## config.mk

```make
export PLATFORM = ihp-sg13g2
export DESIGN_NAME = carwash_timer_unit
export DESIGN_NICKNAME = d
export VERILOG_FILES = /design/src/rtl/carwash_pkg.sv /design/src/rtl/carwash_timer.sv /design/src/rtl/carwash_timer_unit.sv
export SDC_FILE = /design/constraint.sdc
export NUM_CORES = 1
export LEC_CHECK = 0
export ABC_AREA = 1
export ABC_CLOCK_PERIOD_IN_PS = 1500
export BUFFER_PORTS_ARGS = -buffer_cell sg13g2_buf_2
export CAP_MARGIN = 20
export CORE_MARGIN = 24
export CORE_UTILIZATION = 50
export CTS_CLUSTER_DIAMETER = 40
export DETAILED_ROUTE_END_ITERATION = 16
export GPL_ROUTABILITY_DRIVEN = 0
export PLACE_DENSITY = 0.72
export SLEW_MARGIN = 0
export SYNTH_ARGS = -nofsm -noshare
export SYNTH_HDL_FRONTEND = slang
export SYNTH_SLANG_ARGS = --single-unit
```

## constraint.sdc

```tcl
create_clock -name clk -period 1.5 [get_ports clk]
set_clock_uncertainty 0.15 [all_clocks]
set_input_delay 0.225 -clock clk [delete_from_list [all_inputs] [get_ports clk]]
set_output_delay 0.225 -clock clk [all_outputs]
set_load 0.1 [all_outputs]
```

## src/rtl/carwash_pkg.sv

```systemverilog
// rtl/carwash_pkg.sv - shared types and default constants for the car wash timer unit
//
// Contents:
//   timer_state_t : per-timer FSM state (CLEAR, RUN, DONE), 2-bit encoding
//   CW_TICK_DIV   : default clock cycles per timer tick
//   CW_T1_TICKS   : default spray duration in ticks
//   CW_T2_TICKS   : default rinse duration in ticks
//   CW_CNT_W      : default width of prescaler and tick counters

package carwash_pkg;

    typedef enum logic [1:0] {
        CLEAR = 2'd0,
        RUN   = 2'd1,
        DONE  = 2'd2
    } timer_state_t;

    localparam int CW_TICK_DIV = 1000;
    localparam int CW_T1_TICKS = 30;
    localparam int CW_T2_TICKS = 20;
    localparam int CW_CNT_W    = 16;

endpackage : carwash_pkg

```

## src/rtl/carwash_timer.sv

```systemverilog
// rtl/carwash_timer.sv - single countdown timer: CLEAR/RUN/DONE FSM with prescaler and tick counter
//
// Optional feature macro: CARWASH_TIMER_PAUSE_EN (adds the PAUSE input).
//
// Parameters:
//   TICK_DIV : clock cycles per tick (>= 1)
//   TICKS    : timer duration in ticks (>= 1)
//   CNT_W    : prescaler / tick counter width
//
// Ports:
//   clk   : system clock, rising edge
//   clr_n : asynchronous active-low reset
//   CLR   : clear/hold timer, active high, overrides everything
//   PAUSE : freeze a running timer, active high (CARWASH_TIMER_PAUSE_EN only)
//   DONE  : timer expired, registered

module carwash_timer
    import carwash_pkg::*;
#(
    parameter int TICK_DIV = CW_TICK_DIV,
    parameter int TICKS    = CW_T1_TICKS,
    parameter int CNT_W    = CW_CNT_W
) (
    input  logic clk,
    input  logic clr_n,
    input  logic CLR,
`ifdef CARWASH_TIMER_PAUSE_EN
    input  logic PAUSE,
`endif
    output logic DONE
);

    localparam logic [CNT_W-1:0] SUB_LAST = CNT_W'(TICK_DIV - 1);
    localparam logic [CNT_W-1:0] TK_LAST  = CNT_W'(TICKS - 1);
    localparam logic [CNT_W-1:0] CNT_ONE  = CNT_W'(1);

    timer_state_t     state;
    logic [CNT_W-1:0] sub;
    logic [CNT_W-1:0] tk;
    logic             done_q;
    logic             hold;

`ifdef CARWASH_TIMER_PAUSE_EN
    assign hold = PAUSE;
`else
    assign hold = 1'b0;
`endif

    // The enum literal DONE is hidden by the output port of the same name,
    // so state literals are referenced through the package scope.
    always_ff @(posedge clk or negedge clr_n) begin
        if (!clr_n) begin
            state  <= carwash_pkg::CLEAR;
            sub    <= '0;
            tk     <= '0;
            done_q <= 1'b0;
        end else if (CLR) begin
            state  <= carwash_pkg::CLEAR;
            sub    <= '0;
            tk     <= '0;
            done_q <= 1'b0;
        end else begin
            case (state)
                carwash_pkg::CLEAR: begin
                    // Leaving CLEAR is edge 0; counting starts on the next edge.
                    state  <= carwash_pkg::RUN;
                    done_q <= 1'b0;
                end
                carwash_pkg::RUN: begin
                    if (!hold) begin
                        if (sub == SUB_LAST) begin
                            sub <= '0;
                            if (tk == TK_LAST) begin
                                // tk is left at its last value: counters freeze in DONE.
                                state  <= carwash_pkg::DONE;
                                done_q <= 1'b1;
                            end else begin
                                tk <= tk + CNT_ONE;
                            end
                        end else begin
                            sub <= sub + CNT_ONE;
                        end
                    end
                end
                carwash_pkg::DONE: begin
                    done_q <= 1'b1;
                end
                default: begin
                    state  <= carwash_pkg::CLEAR;
                    sub    <= '0;
                    tk     <= '0;
                    done_q <= 1'b0;
                end
            endcase
        end
    end

    assign DONE = done_q;

endmodule : carwash_timer

```

## src/rtl/carwash_timer_unit.sv

```systemverilog
// rtl/carwash_timer_unit.sv - spray and rinse expiry timers for the car wash controller
//
// Optional feature macro: CARWASH_TIMER_PAUSE_EN (adds the PAUSE input).
//
// Parameters:
//   TICK_DIV : clock cycles per tick (>= 1), shared by both timers
//   T1_TICKS : spray duration in ticks (>= 1)
//   T2_TICKS : rinse duration in ticks (>= 1)
//   CNT_W    : prescaler / tick counter width
//
// Ports:
//   clk    : system clock, rising edge
//   clr_n  : asynchronous active-low reset
//   CLRT1  : clear/hold spray timer, active high
//   CLRT2  : clear/hold rinse timer, active high
//   PAUSE  : freeze running timers, active high (CARWASH_TIMER_PAUSE_EN only)
//   T1DONE : spray time expired, registered
//   T2DONE : rinse time expired, registered

module carwash_timer_unit
    import carwash_pkg::*;
#(
    parameter int TICK_DIV = CW_TICK_DIV,
    parameter int T1_TICKS = CW_T1_TICKS,
    parameter int T2_TICKS = CW_T2_TICKS,
    parameter int CNT_W    = CW_CNT_W
) (
    input  logic clk,
    input  logic clr_n,
    input  logic CLRT1,
    input  logic CLRT2,
`ifdef CARWASH_TIMER_PAUSE_EN
    input  logic PAUSE,
`endif
    output logic T1DONE,
    output logic T2DONE
);

    carwash_timer #(
        .TICK_DIV (TICK_DIV),
        .TICKS    (T1_TICKS),
        .CNT_W    (CNT_W)
    ) u_spray (
        .clk   (clk),
        .clr_n (clr_n),
        .CLR   (CLRT1),
`ifdef CARWASH_TIMER_PAUSE_EN
        .PAUSE (PAUSE),
`endif
        .DONE  (T1DONE)
    );

    carwash_timer #(
        .TICK_DIV (TICK_DIV),
        .TICKS    (T2_TICKS),
        .CNT_W    (CNT_W)
    ) u_rinse (
        .clk   (clk),
        .clr_n (clr_n),
        .CLR   (CLRT2),
`ifdef CARWASH_TIMER_PAUSE_EN
        .PAUSE (PAUSE),
`endif
        .DONE  (T2DONE)
    );

endmodule : carwash_timer_unit

```

==> impl_metrics.py, run 1 <==
metrics = {
    "critical_path": {
        "reg2regPathDepth": 10,
        "crit_path_max_fanout": 3,
        "endpoint": "u_rinse.sub[15]$_DFFE_PN0P_",
        "cp_cell_sequence": "nand3_1 > nor3_2 > nand3_1 > buf_1 > nor3_2 > nand3_1 > nand2_1 > nand2_1 > nor2b_1 > nor2b_1",
        "worstSetupPathType": "reg -> reg",
        "arrival_ns": 1.52,
        "cpPeakStageDelay_ns": 0.20,
        "slowest_stage": "dfrbpq_2",
        "required_ns": 1.57,
        "rrSetupSlack_ns": 0.06,
        "cp-start-kind": "register",
        "path_common_cell": "nand3_1",
        "startpoint": "u_rinse.sub[0]$_DFFE_PN0P_",
        "reg2reg_from": "u_rinse.sub[0]$_DFFE_PN0P_",
        "rr_endpoint": "u_rinse.sub[15]$_DFFE_PN0P_",
        "crit_path_end_kind": "register",
    },
    "synthesis": {
        "synth_cell_types": 26,
        "ys_warn_count": 1,
        "ys_seq_area_share_pct": 52.4,
        "synthCells": 453,
        "synthesis.nets": 457,
        "syn_avg_cell_area_um2": 14.4,
        "synth_area_um2": 6540,
        "synth-seq-cells": 70,
    },
    "power": {
        "power_leakage_nw": 346,
        "p_per_area_nw_per_um2": 678,
        "vdd_ir_drop_max_mv": 9.18,
        "total_power_mw": 5.07,
    },
    "placement": {
        "port_buffers": 5,
        "post-place-ws_ns": 0.0363,
        "placedCellCount": 485,
        "hpwlAfterDp_um": 7530,
    },
    "global_routing": {
        "grt_start_max_net_pins": 17,
        "antenna_found_initial": 0,
        "grt_pass1_wl_um": 17600,
        "grt_pass1_vias": 3128,
        "grt.overflow.total": 0,
        "track_usage_pct": 5.68,
    },
    "clocking": {
        "cts_inserted_buffers": 17,
        "clk_latency_ns": 0.33,
        "clock_path_buffers": 2,
        "h-tree-depth": 4,
        "clock_sinks": 70,
        "clkTransAtPathRegs_ns": 0.03,
        "cts_root_buf": "buf_4",
        "hold_buffers": 0,
        "cts_tree": "built",
    },
    "finish": {
        "nFillCells": 686,
        "finish.net_count": 531,
        "drive_above_1_share_pct": 14.4,
        "final_util_pct": 59.7,
        "antennaDiodeCount": 0,
        "syn2layout_area_growth_pct": 14.3,
        "stdcell_count": 535,
    },
    "detailed_routing": {
        "vias_per_cell": 5.99,
        "dr_wl_metal4_um": 282,
        "drc_errors": 0,
        "metal3_length_um": 4600,
        "dr.pass1.iters": 4,
        "via_count": 3205,
        "drt_first_iter_violations": 243,
        "wl_per_cell_um": 19.6,
        "drt-metal2-wl_um": 5610,
        "wirelength_um": 10500,
        "antenna_left": 0,
    },
    "sta": {
        "setup_slack_ns": 0.0569,
        "setup-violations-final": 0,
        "slew_viol_final": 0,
        "clock.fmax_mhz": 693,
        "hold_violations": 0,
        "maxSlewHeadroom_pct": 90.4,
        "tightest_slew_ns": 0.242,
        "fin_tns_setup_ns": 0,
        "drv_fanout": 1,
        "fin_crit_sh_pct": 96.2,
        "period_minus_slack_ns": 1.44,
    },
    "floorplan": {
        "die-area_um2": 26400,
        "num_io_pins": 6,
        "start_util_pct": 52.3,
        "die-height_um": 162,
        "tap-cell-count": 0,
        "core_um2": 12500,
        "num_rows": 29,
        "fp.dieW_um": 162,
    },
    "status": {
        "violations": "max-fanout violations",
        "status": "finished, violations left",
    },
    "run": {
        "cap_violations": 0,
    },
    "min_path": {
        "hp-class": "in -> reg",
    },
}
[placed cells by master, fill, tap and decap left out, drive strengths merged]
| master | count |
|---|---|
| a21oi | 27 |
| and3 | 1 |
| a21o | 4 |
| o21ai | 32 |
| nand2 | 69 |
| nor4 | 2 |
| xnor2 | 2 |
| nor2 | 87 |
| inv | 80 |
| nand2b | 2 |
| nor3 | 37 |
| nand3b | 1 |
| and2 | 2 |
| a22oi | 2 |
| nor2b | 6 |
| buf | 74 |
| nand3 | 33 |
| dfrbpq | 70 |
| a221oi | 1 |
| nand4 | 3 |
[registers in the layout (all words and copies together), names as in the netlist]
register / count
u_spray.sub: 16
u_rinse.sub: 16
u_rinse.DONE: 1
u_rinse.tk: 16
u_spray.tk: 16
u_spray.DONE: 1
u_rinse.state: 2
u_spray.state: 2
[cells in the mapped netlist, drive strengths merged]
| library cell | number | share of area (%) |
|---|---|---|
| nand2b | 2 | 0.28 |
| and3 | 1 | 0.19 |
| nor2b | 6 | 0.83 |
| xnor2 | 2 | 0.44 |
| nor2 | 87 | 11 |
| nor3 | 37 | 5.6 |
| and2 | 2 | 0.28 |
| nand3b | 1 | 0.19 |
| a221oi | 1 | 0.22 |
| o21ai | 32 | 4.4 |
| a21oi | 27 | 3.7 |
| a21o | 4 | 0.78 |
| nand2 | 69 | 8.0 |
| inv | 70 | 6.1 |
| buf | 2 | 0.25 |
| a22oi | 2 | 0.33 |
| nor4 | 2 | 0.33 |
| nand3 | 33 | 4.6 |
| nand4 | 3 | 0.50 |
| dfrbpq | 70 | 52 |
[critical path: cells and delay by family (launching register included)]
kind	cells	cell delay, ns
flops	1	0.20
simple gates	9	0.86
buf+inv	1	0.11
[what timing repair did]
item / 4_1_cts / 5_1_grt
resized for setup: 0 / 19
endpoints found under the setup margin: 0 / 23
setup buffers: 0 / 23
[cells by family (layout without fill, tap and decap cells)]
| kind of cell | Yosys count | after routing | share of synthesized area [%] |
|---|---|---|---|
| compound gates | 66 | 66 | 9.51 |
| xor+xnor | 2 | 2 | 0.444 |
| buf+inv | 72 | 154 | 6.32 |
| flops | 70 | 70 | 52.4 |
| simple gates | 243 | 243 | 31.3 |
[routing by layer]
metal	up-vias	track usage, %	share of wire (%)
Metal1	1679	-	-
Metal5	-	0	0
Metal3	70	9.06	44
Metal4	0	0.0859	2.7
Metal2	1456	14.1	53
[where the power goes]
group          internal (mW)  total (mW)  switching, mW
combinational          0.249       0.860          0.611
sequential              2.79        2.87         0.0849
clock                  0.823        1.34          0.514
total                   3.86        5.07           1.21
[area by class of cell]
class / count / area, um2 / share of cell area, %
multi-input cells: 311 / 2750 / 36.8
clock inverters: 10 / 54.4 / 0.728
inverters: 70 / 397 / 5.31
flip-flops and latches: 70 / 3440 / 46.0
repair buffers: 57 / 439 / 5.87
clock buffers: 17 / 392 / 5.24
[worst min-delay path by stage]
stage                                 startpoint                            to  slack [ns]  cells after the start
global placement    u_spray.state[1]$_DFFE_PN0P_  u_spray.state[0]$_DFFE_PN0P_        0.13                      1
global route                               CLRT1   u_spray.sub[10]$_DFFE_PN0P_       0.007                      4
finish                                     CLRT1   u_spray.sub[10]$_DFFE_PN0P_        0.02                      4
floorplan             u_spray.sub[2]$_DFFE_PN0P_    u_spray.sub[2]$_DFFE_PN0P_        0.11                      2
detailed placement    u_spray.sub[2]$_DFFE_PN0P_    u_spray.sub[2]$_DFFE_PN0P_        0.13                      2
CTS                                        CLRT1   u_spray.sub[10]$_DFFE_PN0P_       0.004                      4
[through the flow]
stage	hold WS [ns]	area (um2)
4_1_cts	0.00448	7240
3_5_place_dp	0.134	6800
2_1_floorplan	0.115	6540
3_3_place_gp	0.131	6800
5_1_grt	0.00749	7480
6_report	0.0179	7480
Power figures use the tool's default switching activity.
==> inputs of run 2 (changes only) <==
Settings changed: RECOVER_POWER set to 50.
==> run 2 against run 1 <==
Compared with the run above:
- sequential share of layout area about the same
- via count fell by 0.72%
- maximum frequency up 0.22%
- the run still ends with max-fanout violations unresolved
- cell area about the same
- largest power group unchanged
- critical path type unchanged
==> impl_metrics.py, run 2 (synthesis gave the netlist of run 1 again) <==
metrics = {
    "power": {
        "vdd_ir_drop_max_mv": 9.18,
        "p_per_area_nw_per_um2": 678,
        "total_power_mw": 5.07,
        "power_leakage_nw": 346,
    },
    "floorplan": {
        "fp.dieW_um": 162,
        "die-height_um": 162,
        "tap-cell-count": 0,
        "core_um2": 12500,
        "num_rows": 29,
        "start_util_pct": 52.3,
        "num_io_pins": 6,
        "die-area_um2": 26400,
    },
    "status": {
        "status": "finished, violations left",
        "violations": "max-fanout violations",
    },
    "run": {
        "cap_violations": 0,
    },
    "finish": {
        "fin_area_um2": 7470,
        "drive_above_1_share_pct": 13.6,
        "syn2layout_area_growth_pct": 14.2,
        "antennaDiodeCount": 0,
        "nFillCells": 688,
        "finish.net_count": 531,
        "final_cell_mix": "75 x inv_1, 69 x nor2_1, 62 x dfrbpq_1",
        "layout_commonest_cell": "inv_1",
        "stdcell_count": 535,
    },
    "detailed_routing": {
        "drt_first_iter_violations": 258,
        "drt-metal2-wl_um": 5640,
        "drc_errors": 0,
        "vias_per_cell": 5.95,
        "dr.pass1.iters": 4,
        "dr_wl_metal4_um": 271,
        "wirelength_um": 10500,
        "antenna_left": 0,
        "wl_per_cell_um": 19.6,
        "metal3_length_um": 4560,
        "via_count": 3182,
    },
    "clocking": {
        "cts_root_buf": "buf_4",
        "clock_sinks": 70,
        "h-tree-depth": 4,
        "clk_latency_ns": 0.33,
        "clkTransAtPathRegs_ns": 0.03,
        "cts_inserted_buffers": 17,
        "cts_tree": "built",
        "clock_path_buffers": 2,
    },
    "critical_path": {
        "reg2reg_from": "u_rinse.sub[0]$_DFFE_PN0P_",
        "worstSetupPathType": "reg -> reg",
        "required_ns": 1.57,
        "startpoint": "u_rinse.sub[0]$_DFFE_PN0P_",
        "cp-start-kind": "register",
        "arrival_ns": 1.51,
        "crit_path_end_kind": "register",
        "crit_path_max_fanout": 3,
    },
    "sta": {
        "fin_tns_setup_ns": 0,
        "tightest_slew_ns": 0.241,
        "fin_crit_sh_pct": 96.0,
        "clock.fmax_mhz": 694,
        "hold_violations": 0,
        "period_minus_slack_ns": 1.44,
        "slew_viol_final": 0,
        "maxSlewHeadroom_pct": 90.4,
        "drv_fanout": 1,
        "setup-violations-final": 0,
        "setup_slack_ns": 0.0601,
    },
    "placement": {
        "port_buffers": 5,
        "placedCellCount": 485,
        "placed_cell_area_um2": 6800,
        "hpwlAfterDp_um": 7530,
        "post-place-ws_ns": 0.0363,
    },
    "global_routing": {
        "grt_start_max_net_pins": 17,
        "grt.overflow.total": 0,
        "grt_pass1_wl_um": 17600,
        "track_usage_pct": 5.68,
        "antenna_found_initial": 0,
        "grt_pass1_vias": 3128,
    },
    "min_path": {
        "hp-class": "in -> reg",
        "min_from": "CLRT1",
    },
}
[run 2: changes by cell type in the layout (fill, tap and decap cells not counted)]
cell	delta
buf_2	-4
buf_1	+4
[run 2: path summary, 6_finish.rpt]
path / endpoint / cells past startpoint / slack (ns)
worst max-delay path: u_rinse.sub[15]$_DFFE_PN0P_ / 10 / 0.06
worst min-delay path: u_spray.sub[10]$_DFFE_PN0P_ / 4 / 0.02
worst max register to register: u_rinse.sub[15]$_DFFE_PN0P_ / 10 / 0.06
worst min register to register: u_rinse.tk[1]$_DFFE_PN0P_ / 2 / 0.14
max in group asynchronous: u_spray.state[0]$_DFFE_PN0P_ / 3 / 0.69
min in group asynchronous: u_rinse.sub[7]$_DFFE_PN0P_ / 2 / 0.15
[run 2: layer usage]
metal | global-route usage, % | share of wire, %
Metal5 | 0 | 0
Metal2 | 14.1 | 54
Metal4 | 0.0859 | 2.6
Metal3 | 9.06 | 44
[run 2: cell type report]
type	count	area, um2	area share, %
clock inverter	10	54.4	0.729
multi-input combinational	311	2750	36.8
inverter	70	397	5.32
timing repair buffer	57	432	5.78
sequential	70	3440	46.1
clock buffer	17	392	5.25
[run 2: worst max-delay path: stages (launching register included)]
cell and delay (ns):
dfrbpq_2 0.20, nand3_1 0.13, nor3_2 0.13, nand3_1 0.17
buf_1 0.11, nor3_2 0.11, nand3_1 0.09, nand2_1 0.07
nand2_1 0.06, nor2b_1 0.06, nor2b_1 0.04
[run 2: report_power, final]
group	switching, mW	internal [mW]
logic	0.610	0.247
registers	0.0848	2.79
clock network	0.514	0.823
[run 2: timing repair]
action | CTS | global route
gates resized for setup | 0 | 19
hold buffers | 0 | 0
setup buffers | 0 | 23
setup endpoints to repair | 0 | 23
hold endpoints to repair | 0 | 0
[run 2: stage by stage]
stage	utilization, %	hold WS (ns)
after floorplan	-	0.115
after global placement	54.3	0.131
after detailed placement	54.3	0.134
after CTS	57.8	0.00448
after global routing	59.7	0.00749
final	59.7	0.0185
==> inputs of run 3 (changes only) <==
Settings changed: SETUP_SLACK_MARGIN set to 0.3.
==> run 3 against run 2 <==
Compared with the run above:
- cell count increased by 18%
- first-iteration DRC count increased by 22%
- critical path depth unchanged
- maximum frequency grew 1.5%
- flip-flop and latch count stayed put
- wire length is 23% higher
- clock power rose by 3%
- the run still ends with max-fanout violations unresolved
- sequential share of layout area shrank 6.6 points
- register-to-register slack improved by 0.02 ns
- global-route usage grew 0.87 points
- worst hold slack better by 0.019 ns
- via count grew 14%
==> impl_metrics.py, run 3 (synthesis gave the netlist of run 1 again) <==
metrics = {
    "global_routing": {
        "track_usage_pct": 6.55,
        "grt_pass1_vias": 3407,
        "grt.overflow.total": 0,
        "grt_pass1_wl_um": 20100,
        "antenna_found_initial": 0,
        "grt_start_max_net_pins": 17,
    },
    "power": {
        "total_power_mw": 5.58,
        "vdd_ir_drop_max_mv": 11.3,
        "p_per_area_nw_per_um2": 633,
        "power_leakage_nw": 287,
    },
    "sta": {
        "hold_violations": 0,
        "setup-violations-final": 0,
        "maxSlewHeadroom_pct": 91.0,
        "period_minus_slack_ns": 1.42,
        "fin_crit_sh_pct": 94.6,
        "grt_setup_unrepaired": "yes",
        "fin_tns_setup_ns": 0,
        "tightest_slew_ns": 0.224,
        "slew_viol_final": 0,
        "holdWs_ns": 0.0373,
        "drv_fanout": 1,
        "clock.fmax_mhz": 705,
    },
    "floorplan": {
        "die-area_um2": 26400,
        "num_rows": 29,
        "tap-cell-count": 0,
        "fp.dieW_um": 162,
        "die-height_um": 162,
        "num_io_pins": 6,
        "core_um2": 12500,
        "start_util_pct": 52.3,
    },
    "finish": {
        "antennaDiodeCount": 0,
        "regArea_um2": 3480,
        "stdcell_count": 629,
        "layout_commonest_cell": "buf_1",
        "fin_area_um2": 8810,
        "nFillCells": 577,
        "drive_above_1_share_pct": 35.6,
        "finish.net_count": 620,
        "final_cell_mix": "115 x buf_1, 57 x inv_1, 45 x nor2_2",
        "multi_input_area_um2": 3160,
        "syn2layout_area_growth_pct": 34.7,
    },
    "detailed_routing": {
        "vias_per_cell": 5.75,
        "drt_first_iter_violations": 315,
        "via_count": 3618,
        "wirelength_um": 12900,
        "dr.pass1.iters": 4,
        "antenna_left": 0,
        "wl_per_cell_um": 20.5,
        "drc_errors": 0,
    },
    "clocking": {
        "h-tree-depth": 4,
        "clock_sinks": 70,
        "clk_latency_ns": 0.33,
        "clock_path_buffers": 2,
        "clkTransAtPathRegs_ns": 0.03,
        "cts_inserted_buffers": 17,
        "cts_tree": "built",
        "cts_root_buf": "buf_4",
    },
    "placement": {
        "placedCellCount": 481,
        "port_buffers": 5,
        "hpwlAfterDp_um": 7290,
        "placed_cell_area_um2": 6800,
    },
    "critical_path": {
        "worstSetupPathType": "reg -> reg",
        "required_ns": 1.55,
        "arrival_ns": 1.47,
        "crit_path_max_fanout": 5,
        "crit_path_end_kind": "register",
        "cp-start-kind": "register",
    },
    "run": {
        "cap_violations": 0,
    },
    "status": {
        "violations": "max-fanout violations",
        "status": "finished, violations left",
    },
    "min_path": {
        "hp-class": "in -> reg",
    },
}
[run 3: metal layers]
layer	vias up	share of wire [%]	GRT usage, %	wire length (um)
Metal1	1867	-	-	-
Metal2	1624	57	18.2	7410
Metal3	123	36	9.02	4660
Metal4	4	6.2	0.0344	800
Metal5	-	0.36	0	47
[run 3: stage by stage]
| stage | utilization (%) | worst slack [ns] |
|---|---|---|
| 2_1_floorplan | - | 0.234 |
| 3_3_place_gp | 54.3 | 0.101 |
| 3_5_place_dp | 54.3 | 0.0850 |
| 4_1_cts | 65.7 | 0.176 |
| 5_1_grt | 70.4 | 0.000882 |
| 6_report | 70.4 | 0.0807 |
[run 3: worst max-delay path: stages, from the launching register on]
cell and delay, ns:
dfrbpq_1 0.22, nand2_2 0.09, nor4_2 0.12, nor2b_1 0.15, nor2_2 0.06, buf_1 0.08
inv_2 0.04, nand2_2 0.06, nor2_2 0.13, nand3_1 0.12, o21ai_1 0.07
[run 3: report_power, final]
group	switching, mW	internal [mW]
clock network	0.523	0.860
registers	0.0809	2.79
logic	0.794	0.524
total	1.40	4.18
[run 3: timing repair]
action | CTS | global route
hold buffers | 2 | 0
pin swaps | 46 | 57
endpoints found under the setup margin | 51 | 66
gates resized for setup | 100 | 65
setup buffers | 71 | 43
hold endpoints to repair | 3 | 0
[run 3: final timing paths]
check	startpoint	cells past startpoint	slack, ns	to
setup / recovery	u_spray.sub[8]$_DFFE_PN0P_	10	0.08	u_spray.tk[4]$_DFFE_PN0P_
hold / removal	CLRT1	4	0.04	u_spray.sub[0]$_DFFE_PN0P_
setup reg to reg	u_spray.sub[8]$_DFFE_PN0P_	10	0.08	u_spray.tk[4]$_DFFE_PN0P_
hold reg to reg	u_spray.sub[2]$_DFFE_PN0P_	2	0.14	u_spray.sub[2]$_DFFE_PN0P_
max in group asynchronous	clr_n	3	0.64	u_rinse.tk[1]$_DFFE_PN0P_
min in group asynchronous	clr_n	2	0.21	u_rinse.sub[6]$_DFFE_PN0P_
[run 3: area by class of cell]
cell class	count	area share (%)
clock buffers	22	4.86
multi-input cells	311	35.8
clock inverters	10	0.618
repair buffers	146	14.0
flip-flops and latches	70	39.5
inverters	70	5.21
